[config.mk]
export PLATFORM = asap7
export DESIGN_NAME = monster_catch_ctrl
export DESIGN_NICKNAME = d
export VERILOG_FILES = /design/src/rtl/monster_catch_ctrl.sv
export SDC_FILE = /design/constraint.sdc
export NUM_CORES = 1
export LEC_CHECK = 0
export BUFFER_PORTS_ARGS = -buffer_cell BUFx2_ASAP7_75t_R
export CAP_MARGIN = 20
export CORE_ASPECT_RATIO = 1.4
export CORE_MARGIN = 1
export CORE_UTILIZATION = 53
export CORNER = TC
export CTS_BUF_LIST = BUFx8_ASAP7_75t_R
export CTS_CLUSTER_DIAMETER = 8
export DETAILED_ROUTE_END_ITERATION = 8
export PLACE_DENSITY = 0.74
export SLEW_MARGIN = 20
export SYNTH_ARGS = -nofsm -noshare
export SYNTH_HDL_FRONTEND = slang
export SYNTH_SLANG_ARGS = --single-unit
export TNS_END_PERCENT = 1
[constraint.sdc]
# times in ps, capacitances in fF
create_clock -name clk -period 455 [get_ports clk]
set_input_delay 68.25 -clock clk [delete_from_list [all_inputs] [get_ports clk]]
set_output_delay 68.25 -clock clk [all_outputs]
set_load 2 [all_outputs]
[src/rtl/monster_catch_ctrl.sv]
// Per-frame catch arbiter: once per frame it checks whether the monster overlaps
// pacman, takes a life on a catch, freezes play for a fixed number of frames,
// then pulses respawn so the movers return to their start position.
module monster_catch_ctrl #(
  parameter int OBJECT_SIZE   = 32,
  parameter int CATCH_MARGIN  = 8,
  parameter int INITIAL_LIVES = 3,
  parameter int FREEZE_FRAMES = 60
) (
  input  logic              clk,
  input  logic              resetN,
  input  logic              startOfFrame,
  input  logic              playGame,
  input  logic signed [10:0] monsterTopLeftX,
  input  logic signed [10:0] monsterTopLeftY,
  input  logic [10:0]       pacmanLocationX,
  input  logic [10:0]       pacmanLocationY,
  output logic              playEnable,
  output logic              freeze,
  output logic              respawn,
  output logic              caught,
  output logic [2:0]        lives,
  output logic              gameOver
);

  localparam logic [11:0] T      = 12'(OBJECT_SIZE - CATCH_MARGIN);
  localparam logic [2:0]  LIVES0 = 3'(INITIAL_LIVES);
  localparam logic [7:0]  FRZ0   = 8'(FREEZE_FRAMES);

  typedef enum logic [2:0] {
    IDLE, RUN, CAUGHT, FREEZE, RESPAWN, OVER
  } state_t;

  state_t            state, state_nxt;
  logic [2:0]        lives_q;
  logic [7:0]        cnt_q;
  logic signed [11:0] dx, dy;
  logic [11:0]       adx, ady;
  logic              overlap;

  // Overlap test in 12-bit signed: monster may sit partly off-screen (negative),
  // pacman is always on-screen (unsigned), so sign- vs zero-extend.
  always_comb begin
    dx      = {monsterTopLeftX[10], monsterTopLeftX} - $signed({1'b0, pacmanLocationX});
    dy      = {monsterTopLeftY[10], monsterTopLeftY} - $signed({1'b0, pacmanLocationY});
    adx     = dx[11] ? 12'(-dx) : 12'(dx);
    ady     = dy[11] ? 12'(-dy) : 12'(dy);
    overlap = (adx < T) && (ady < T);
  end

  // State register.
  always_ff @(posedge clk or negedge resetN) begin
    if (!resetN) state <= IDLE;
    else         state <= state_nxt;
  end

  // Next-state logic; dropping playGame wins over everything, including a catch.
  always_comb begin
    state_nxt = state;
    case (state)
      IDLE:    if (playGame) state_nxt = RUN;
      RUN:     if (startOfFrame && overlap) state_nxt = CAUGHT;
      CAUGHT:  state_nxt = (lives_q <= 3'd1) ? OVER : FREEZE;
      FREEZE:  if (startOfFrame && cnt_q == 8'd1) state_nxt = RESPAWN;
      RESPAWN: state_nxt = RUN;
      OVER:    state_nxt = OVER;
      default: state_nxt = IDLE;
    endcase
    if (!playGame) state_nxt = IDLE;
  end

  // Lives and freeze-frame counter. Reload happens on the same edge that enters
  // IDLE so lives are already restored in the first IDLE cycle.
  always_ff @(posedge clk or negedge resetN) begin
    if (!resetN) begin
      lives_q <= LIVES0;
      cnt_q   <= 8'd0;
    end else if (!playGame || state == IDLE) begin
      lives_q <= LIVES0;
      cnt_q   <= 8'd0;
    end else begin
      case (state)
        CAUGHT: begin
          if (lives_q != 3'd0) lives_q <= lives_q - 3'd1;
          if (lives_q > 3'd1)  cnt_q   <= FRZ0;
        end
        FREEZE: if (startOfFrame && cnt_q != 8'd0) cnt_q <= cnt_q - 8'd1;
        default: ;
      endcase
    end
  end

  // Moore output decode.
  always_comb begin
    playEnable = (state == RUN);
    caught     = (state == CAUGHT);
    respawn    = (state == RESPAWN);
    gameOver   = (state == OVER);
    freeze     = (state == FREEZE) || (state == RESPAWN) || (state == OVER);
    lives      = lives_q;
  end

endmodule

[After elaboration in Yosys (flattened, before gate mapping)]
Index checks and enable logic that the tools add are counted.
Cells by class
  add/subtract/negate cells: 6
  order comparisons: 4
  eq/ne operators: 10
  multiplexer cells: 14
  reduce and logical (&&, ||, !) cells: 18
Operators with widths (number)
  12-bit by 5-bit < comparator with 1-bit output (second input constant): 2
  12-bit 2-to-1 mux: 2
  8-bit 2-to-1 mux: 3
  12-bit negation: 2
  12-bit by 11-bit subtractor with 12-bit output: 2
  3-bit 2-to-1 mux: 7
  8-bit one-hot mux with 2 select lines: 1
  3-bit one-hot mux with 5 select lines: 1
  8-bit by 1-bit == test with 1-bit output (second input constant): 1
  8-bit nonzero test: 1
  8-bit by 1-bit subtractor with 8-bit output (second input constant): 1
  3-bit by 2-bit == test with 1-bit output (second input constant): 2
  3-bit == test (second input constant): 2
  3-bit inequality test (second input constant): 2
  3-bit nonzero test: 2
  1-bit logical AND: 4
  2-bit AND reduction: 2
  2-bit nonzero test: 2
  3-bit by 1-bit == test with 1-bit output (second input constant): 1
  3-bit by 1-bit greater-than comparator with 1-bit output (second input constant): 1
  3-bit by 1-bit less-or-equal comparator with 1-bit output (second input constant): 1
  3-bit logical NOT: 1
  1-bit logical OR: 3
  3-bit by 1-bit inequality test with 1-bit output (second input constant): 1
  5 further kinds: 5
Word-level totals
  register bits: 14
  input bits: 48
  output and inout bits: 8
  logic and storage cells: 55

[Longest topological paths before layout]
Gate-level depths: netlist of the first run.
  word-level depth: 9
  depth in mapped cells: 11
  mapped depth without buffers: 10

[Worst setup path before layout of the first run]
No wires, ideal clock.
  path kind: input port to flip-flop
  start point: input monsterTopLeftY[10]
  end point: register state[0]
  library setup time: 8.3 ps
  arrival time: 386.1 ps
  data required time: 446.7 ps
  path slack: 60.7 ps
  stages on the path: 11
  path buffers: 1
  path through: BUFx2 INVx1 OA21x2 OA221x2 OR3x1 OA31x2 AND2x2 AO221x1 AO221x1 OR4x1 AO211x2
Between the ends
  word-level cells in the longest chain between the ends: 8
Ends and longest elaborated chain
  start, declared: RTL line 15  | input logic signed [10:0] monsterTopLeftY,
  12-bit by 11-bit subtractor with 12-bit output *: RTL line 45  | dy = {monsterTopLeftY[10], monsterTopLeftY} - $signed({1'b0, pacmanLocationY});
  12-bit negation: RTL line 47  | ady = dy[11] ? 12'(-dy) : 12'(dy);
  12-bit 2-to-1 mux *: RTL line 47
  12-bit by 5-bit < comparator with 1-bit output *: RTL line 48  | overlap = (adx < T) && (ady < T);
  1-bit logical AND *: RTL line 48
  1-bit logical AND *: RTL line 62  | RUN: if (startOfFrame && overlap) state_nxt = CAUGHT;
  3-bit by 2-bit inequality test with 1-bit output (no source line) *
  2-bit AND reduction (no source line) *
  end signal, assigned: RTL line 54  | else state <= state_nxt;
  end, declared: RTL line 34  | state_t state, state_nxt;
Every way passes the cells marked *; elsewhere a longest branch is shown, timed or not.
A chain may end at the register's enable or synchronous reset.

[Worst setup path in the final report of the first run]
  start point: register cnt_q[0]
  end point: register cnt_q[1]
Between the ends
  word-level cells in the longest chain between the ends: 4
  elaborated cells on any way between the ends: 8
  classes of those cells: 1 x add/sub; 1 x eq/ne; 3 x mux; 3 x reduce/logical
Ends and longest elaborated chain
  start, declared: RTL line 36  | logic [7:0] cnt_q;
  start signal, assigned: RTL line 87  | FREEZE: if (startOfFrame && cnt_q != 8'd0) cnt_q <= cnt_q - 8'd1;
  8-bit by 1-bit subtractor with 8-bit output / 8-bit nonzero test (equally long branches): RTL line 87
  8-bit 2-to-1 mux / 1-bit logical AND (equally long branches): RTL line 87
  8-bit one-hot mux with 2 select lines / 3-bit inequality test (equally long branches)
  8-bit 2-to-1 mux / 3-bit AND reduction (equally long branches)
Several ways; a longest one is shown, not always the timed one. The select of a mux whose other input is x is not followed.

==> impl_metrics.json, run 1 <==
{
  "worstSetupEndpointType": "flop",
  "p_leak_nw": 34.3,
  "postCtsSetupBuffers": 0,
  "crit_path_frequent_cell": "AND3x1",
  "finClkSkew_ps": 1.24,
  "num_io_pins": 56,
  "synth_xor_area_share_pct": 13.7,
  "m2_usage_pct": 14.2,
  "io_buffers": 55,
  "top_usage_layer": "M3",
  "cts-buffers-inserted": 3,
  "path_cells": "AND3x1, AND3x1, AND3x1, AOI211x1, OR3x1, OA21x2, NOR2x1, AO21x1",
  "grt.total_usage_pct": 7.85,
  "synth_ff_type": "DFFASRHQNx1",
  "cts_tree": "done",
  "power.density_nw_per_um2": 5770,
  "die_w_um": 9.70,
  "status": "finished clean",
  "drt.antenna.violating_nets": 0,
  "grt_pass1_wl_um": 1350,
  "place_hpwl_um": 700,
  "start_util_pct": 54.4,
  "hold_path.class": "primary input to async pin",
  "drt_wl_total_um": 781,
  "setup_ws_ps": 66.3,
  "cts_max_level": 1,
  "core-area_sq_um": 80.7,
  "synth_compound_area_share_pct": 40.6,
  "ys_ff_latch": 14,
  "seq_area_frac_synth_pct": 12.1,
  "seqCellArea_sq_um": 5.31,
  "syn2layout_area_growth_pct": 15.6,
  "drc": 0,
  "ys_types": 39,
  "setup_violations": 0,
  "clock-sinks": 14,
  "grt_max_degree": 15,
  "max_stage_delay_ps": 81,
  "grt_pass1_vias": 3439,
  "grt_setup_unrepaired": "false",
  "multi_input_area_sq_um": 35.5,
  "synth_area_per_cell_sq_um": 0.120,
  "path_class": "flop to flop",
  "fin_crit_ps": 389,
  "firstDrtPassIters": 5,
  "n_fill_cell": 478,
  "clk_pin_slew_ps": 12,
  "synthArstFlopShare_pct": 100,
  "cts_max_path_buffers": 2,
  "synth_comb_area_leader": "compound AO/OA/AOI/OAI gates",
  "crit_slowest_cell": "OR3x1",
  "tightest_slew_ps": 138,
  "startpoint_type": "flop",
  "finalWeightedCongestion": 0.557,
  "period_share_pct": 85.4,
  "fmax_mhz": 2570,
  "hold_viol_final": 0,
  "relSlewSlack_pct": 56.8,
  "postCtsHoldBufs": 0,
  "viasPerCell": 6.64,
  "grt_remaining_overflow": 0,
  "clock_latency_ps": 43,
  "cts_resized": 0,
  "slew_viol_final": 0,
  "synthSimpleGateAreaFrac_pct": 24.9,
  "antenna_cells": 0,
  "postSynthCellCount": 367,
  "setup-tns-final_ps": 0,
  "use_m4_pct": 1.73,
  "ir_drop_uv": 1710,
  "num_vias": 3380,
  "syn_area_sq_um": 44.0,
  "drt-wirelength-per-cell_um": 1.53,
  "post-place-ws_ps": 21.0,
  "nets": 481,
  "drv_cap": 0,
  "post_route_cells_drive_above_1_share_pct": 42.0,
  "first_iter_violations": 53,
  "critical_path_required_ps": 482,
  "ys_warn_count": 1,
  "clk_root_buffer_cell": "BUFx8",
  "fp.dieH_um": 12.8,
  "rows": 39,
  "m3_usage_pct": 19.2,
  "worstPathMaxFanout": 13,
  "worstPathArrival_ps": 415,
  "regToRegSetupSlack_ps": 66,
  "dieArea_sq_um": 124,
  "synth_fa_ha_area_share_pct": 1.49
}
## area by class of cell
cell class                 count  area share, %
tap                           78           4.48
clock buffer                   3           1.03
timing repair buffer          55           7.89
multi-input combinational    286           69.9
tie                           14           1.21
inverter                      59           5.08
sequential                    14           10.4
## flip-flops by register name (all words and copies together), names as in the netlist
name   cells
lives      3
cnt_q      8
state      3
## logic make-up after synthesis
group,count (synthesis)
fa+ha+maj,5
compound gates,129
flops,14
buf+inv,66
other cells,1
simple gates,115
xor+xnor,37
## report_power, final
part           internal (mW)  total [mW]  switching [mW]
logic                 0.0946       0.199           0.104
clock network         0.0224      0.0341          0.0117
registers             0.0442      0.0601          0.0159
## metal layers
layer	up-vias	routed length, um	share of wire, %
M2	1789	267	34
M4	35	44	5.6
M7	-	0	0
M1	1424	-	-
M5	0	32	4.1
M6	0	0	0
M3	132	436	56
## metrics by stage
stage	area, sq um	util (%)	cells	total power [mW]	hold WS (ps)
floorplan	44.5	-	380	0.228	41.6
global placement	50.3	62.3	506	0.257	64.8
detailed placement	50.3	62.3	506	0.260	66.5
CTS	50.8	62.9	509	0.294	31.4
global route	50.8	62.9	509	0.305	30.8
finish	50.8	62.9	509	0.293	31.0
## worst max-delay path, delay by kind of cell, from the launching register on
family / cells / cell delay (ps)
flops: 1 / 75
compound gates: 3 / 79
simple gates: 5 / 214
## synthesized netlist by cell type, types with 6 or more instances
cell	n	area [sq um]
INVx1	59	2.58
AO21x1	25	2.19
AND3x1	24	2.10
XNOR2x2	24	3.85
OA21x2	21	2.14
NAND2x1	20	1.75
DFFASRHQNx1	14	5.31
NOR2x1	14	1.22
AND2x2	13	1.14
OA211x2	13	1.52
OA31x2	13	2.84
OAI21x1	13	1.52
OR3x1	11	0.962
OR2x2	10	0.875
AO31x2	9	2.10
AOI21x1	8	0.933
XOR2x2	7	1.12
AND4x1	6	0.612
AO221x1	6	0.875
BUFx2	6	0.437
XNOR2x1	6	1.05
## worst paths after layout
| path | from | endpoint | depth (start not counted) |
|---|---|---|---|
| setup / recovery | cnt_q[0] | cnt_q[1] | 8 |
| hold / removal | resetN | state[2] | 1 |
| setup reg to reg | cnt_q[0] | cnt_q[1] | 8 |
| hold reg to reg | cnt_q[7] | cnt_q[7] | 1 |
| max in group asynchronous | resetN | lives[1] | 1 |
| min in group clk | cnt_q[7] | cnt_q[7] | 1 |
## cell usage in the layout, fill, tap and decap left out, types with 14 or more instances in the layout
master       synthesis  routed
BUFx2                6      55
DFFASRHQNx1         14      14
AO21x1              25      25
XNOR2x2             24      24
OA21x2              21      21
AND3x1              24      24
TIEHIx1              1      14
NOR2x1              14      14
NAND2x1             20      20
INVx1               59      59
Note: power is estimated with default switching activity, not from simulation.
==> run 2, diff against run 1 <==
--- a/config.mk
+++ b/config.mk
@@ -14,7 +14,7 @@
 export CTS_BUF_LIST = BUFx8_ASAP7_75t_R
 export CTS_CLUSTER_DIAMETER = 8
 export DETAILED_ROUTE_END_ITERATION = 8
-export PLACE_DENSITY = 0.74
+export PLACE_DENSITY = 0.77
 export SLEW_MARGIN = 20
 export SYNTH_ARGS = -nofsm -noshare
 export SYNTH_HDL_FRONTEND = slang
==> run 2 against run 1 <==
  * Sequential power fell by 0.8%
  * Non-clock buffer count did not move
  * Setup slack got worse by 1.3 ps
  * Critical path depth rose by 3
  * Critical path type is now primary input to flop
  * Largest cell class unchanged
==> impl_metrics.json, run 2 (synthesized netlist as in run 1, its figures left out) <==
{
  "status": "finished clean",
  "final_area_sq_um": 50.8,
  "whs_ps": 31.0,
  "hold_path.class": "primary input to async pin",
  "cts_resized": 0,
  "max_stage_delay_ps": 49,
  "firstDrtPassIters": 4,
  "grt_max_degree": 15,
  "core-area_sq_um": 80.7,
  "worstSetupEndpointType": "flop",
  "nets": 481,
  "power_mw": 0.293,
  "start_util_pct": 54.4,
  "slew_viol_final": 0,
  "cts_max_level": 1,
  "post_route_cells_drive_above_1_share_pct": 42.0,
  "rows": 39,
  "period_share_pct": 85.7,
  "worstPathMaxFanout": 5,
  "dieArea_sq_um": 124,
  "io_buffers": 55,
  "num_vias": 3384,
  "top_usage_layer": "M3",
  "n_fill_cell": 460,
  "critical_path_required_ps": 492,
  "grt.total_usage_pct": 7.72,
  "finClkSkew_ps": 1.20,
  "setup-tns-final_ps": 0,
  "relSlewSlack_pct": 57.0,
  "drt_wl_total_um": 788,
  "cts_max_path_buffers": 2,
  "fp.dieH_um": 12.8,
  "cts-buffers-inserted": 3,
  "clk_pin_slew_ps": 12,
  "num_io_pins": 56,
  "cts_tree": "done",
  "drc": 0,
  "placed_area_sq_um": 50.3,
  "crit_slowest_cell": "OR5x1",
  "grt_pass1_wl_um": 1340,
  "viasPerCell": 6.65,
  "postCtsHoldBufs": 0,
  "drt-wirelength-per-cell_um": 1.55,
  "m3_usage_pct": 18.8,
  "grt_setup_unrepaired": "false",
  "finalWeightedCongestion": 0.559,
  "clock-sinks": 14,
  "antenna_cells": 0,
  "grt_pass1_vias": 3382,
  "m2_usage_pct": 14.5,
  "use_m4_pct": 1.47,
  "syn2layout_area_growth_pct": 15.6,
  "layout_common_cells": "INVx1 (59), BUFx2 (55), AO21x1 (25)",
  "tightest_slew_ps": 137,
  "postCtsSetupBuffers": 0,
  "path_cells": "BUFx2, XNOR2x1, OA211x2, OA31x2, AO21x1, XNOR2x1, OR5x1, OA31x2, OR3x1, OR4x1, AO211x2",
  "setup_violations": 0,
  "place_hpwl_um": 686,
  "die_w_um": 9.70,
  "largest_reg_flops": 8,
  "startpoint_type": "primary input",
  "drv_cap": 0,
  "clock_latency_ps": 43,
  "cp_top_family": "compound AO/OA/AOI/OAI gates",
  "post-route-util_pct": 62.9,
  "top_register": "cnt_q",
  "grt_remaining_overflow": 0,
  "worstPathArrival_ps": 427,
  "final_common_cell": "INVx1",
  "hold_viol_final": 0,
  "first_iter_violations": 38,
  "path_class": "primary input to flop",
  "drt.antenna.violating_nets": 0,
  "ir_drop_uv": 1610,
  "fmax_mhz": 2560,
  "p_leak_nw": 34.3,
  "fin_crit_ps": 390,
  "clk_root_buffer_cell": "BUFx8",
  "power.density_nw_per_um2": 5770,
  "critical_path_buf_inv_count": 1
}
run 2: cell counts in the layout (fill, tap and decap cells not counted):
No cell type changed its count.
run 2: power breakdown:
part / internal, mW / switching [mW] / total (mW)
clock network: 0.0224 / 0.0116 / 0.0340
registers: 0.0442 / 0.0154 / 0.0596
logic: 0.0946 / 0.105 / 0.200
run 2: path summary, 6_finish.rpt:
kind / start / to / slack [ps] / depth (start not counted)
max: monsterTopLeftY[3] / state[0] / 65 / 11
min reg2reg: cnt_q[2] / cnt_q[2] / 66 / 1
max reg2reg: cnt_q[0] / cnt_q[1] / 69 / 8
min: resetN / lives[2] / 31 / 1
min in group clk: cnt_q[2] / cnt_q[2] / 66 / 1
max in group asynchronous: resetN / lives[1] / 388 / 1
run 2: final cells by class:
cell class,count,area (sq um),area share (%)
clock buffer,3,0.525,1.03
inverter,59,2.58,5.08
multi-input combinational,286,35.5,69.9
sequential,14,5.31,10.4
tap,78,2.27,4.48
tie,14,0.612,1.21
timing repair buffer,55,4.01,7.89
run 2: stage by stage:
stage               instances  worst slack (ps)
floorplan                 380              60.7
global placement          506              24.7
detailed placement        506              18.4
CTS                       509              64.1
global route              509              54.9
finish                    509              65.0
run 2: per-layer routing:
layer	vias to the layer above	routed length, um
M1	1422	-
M3	106	439
M7	-	0
M4	31	35
M2	1825	280
M6	0	0
M5	0	31
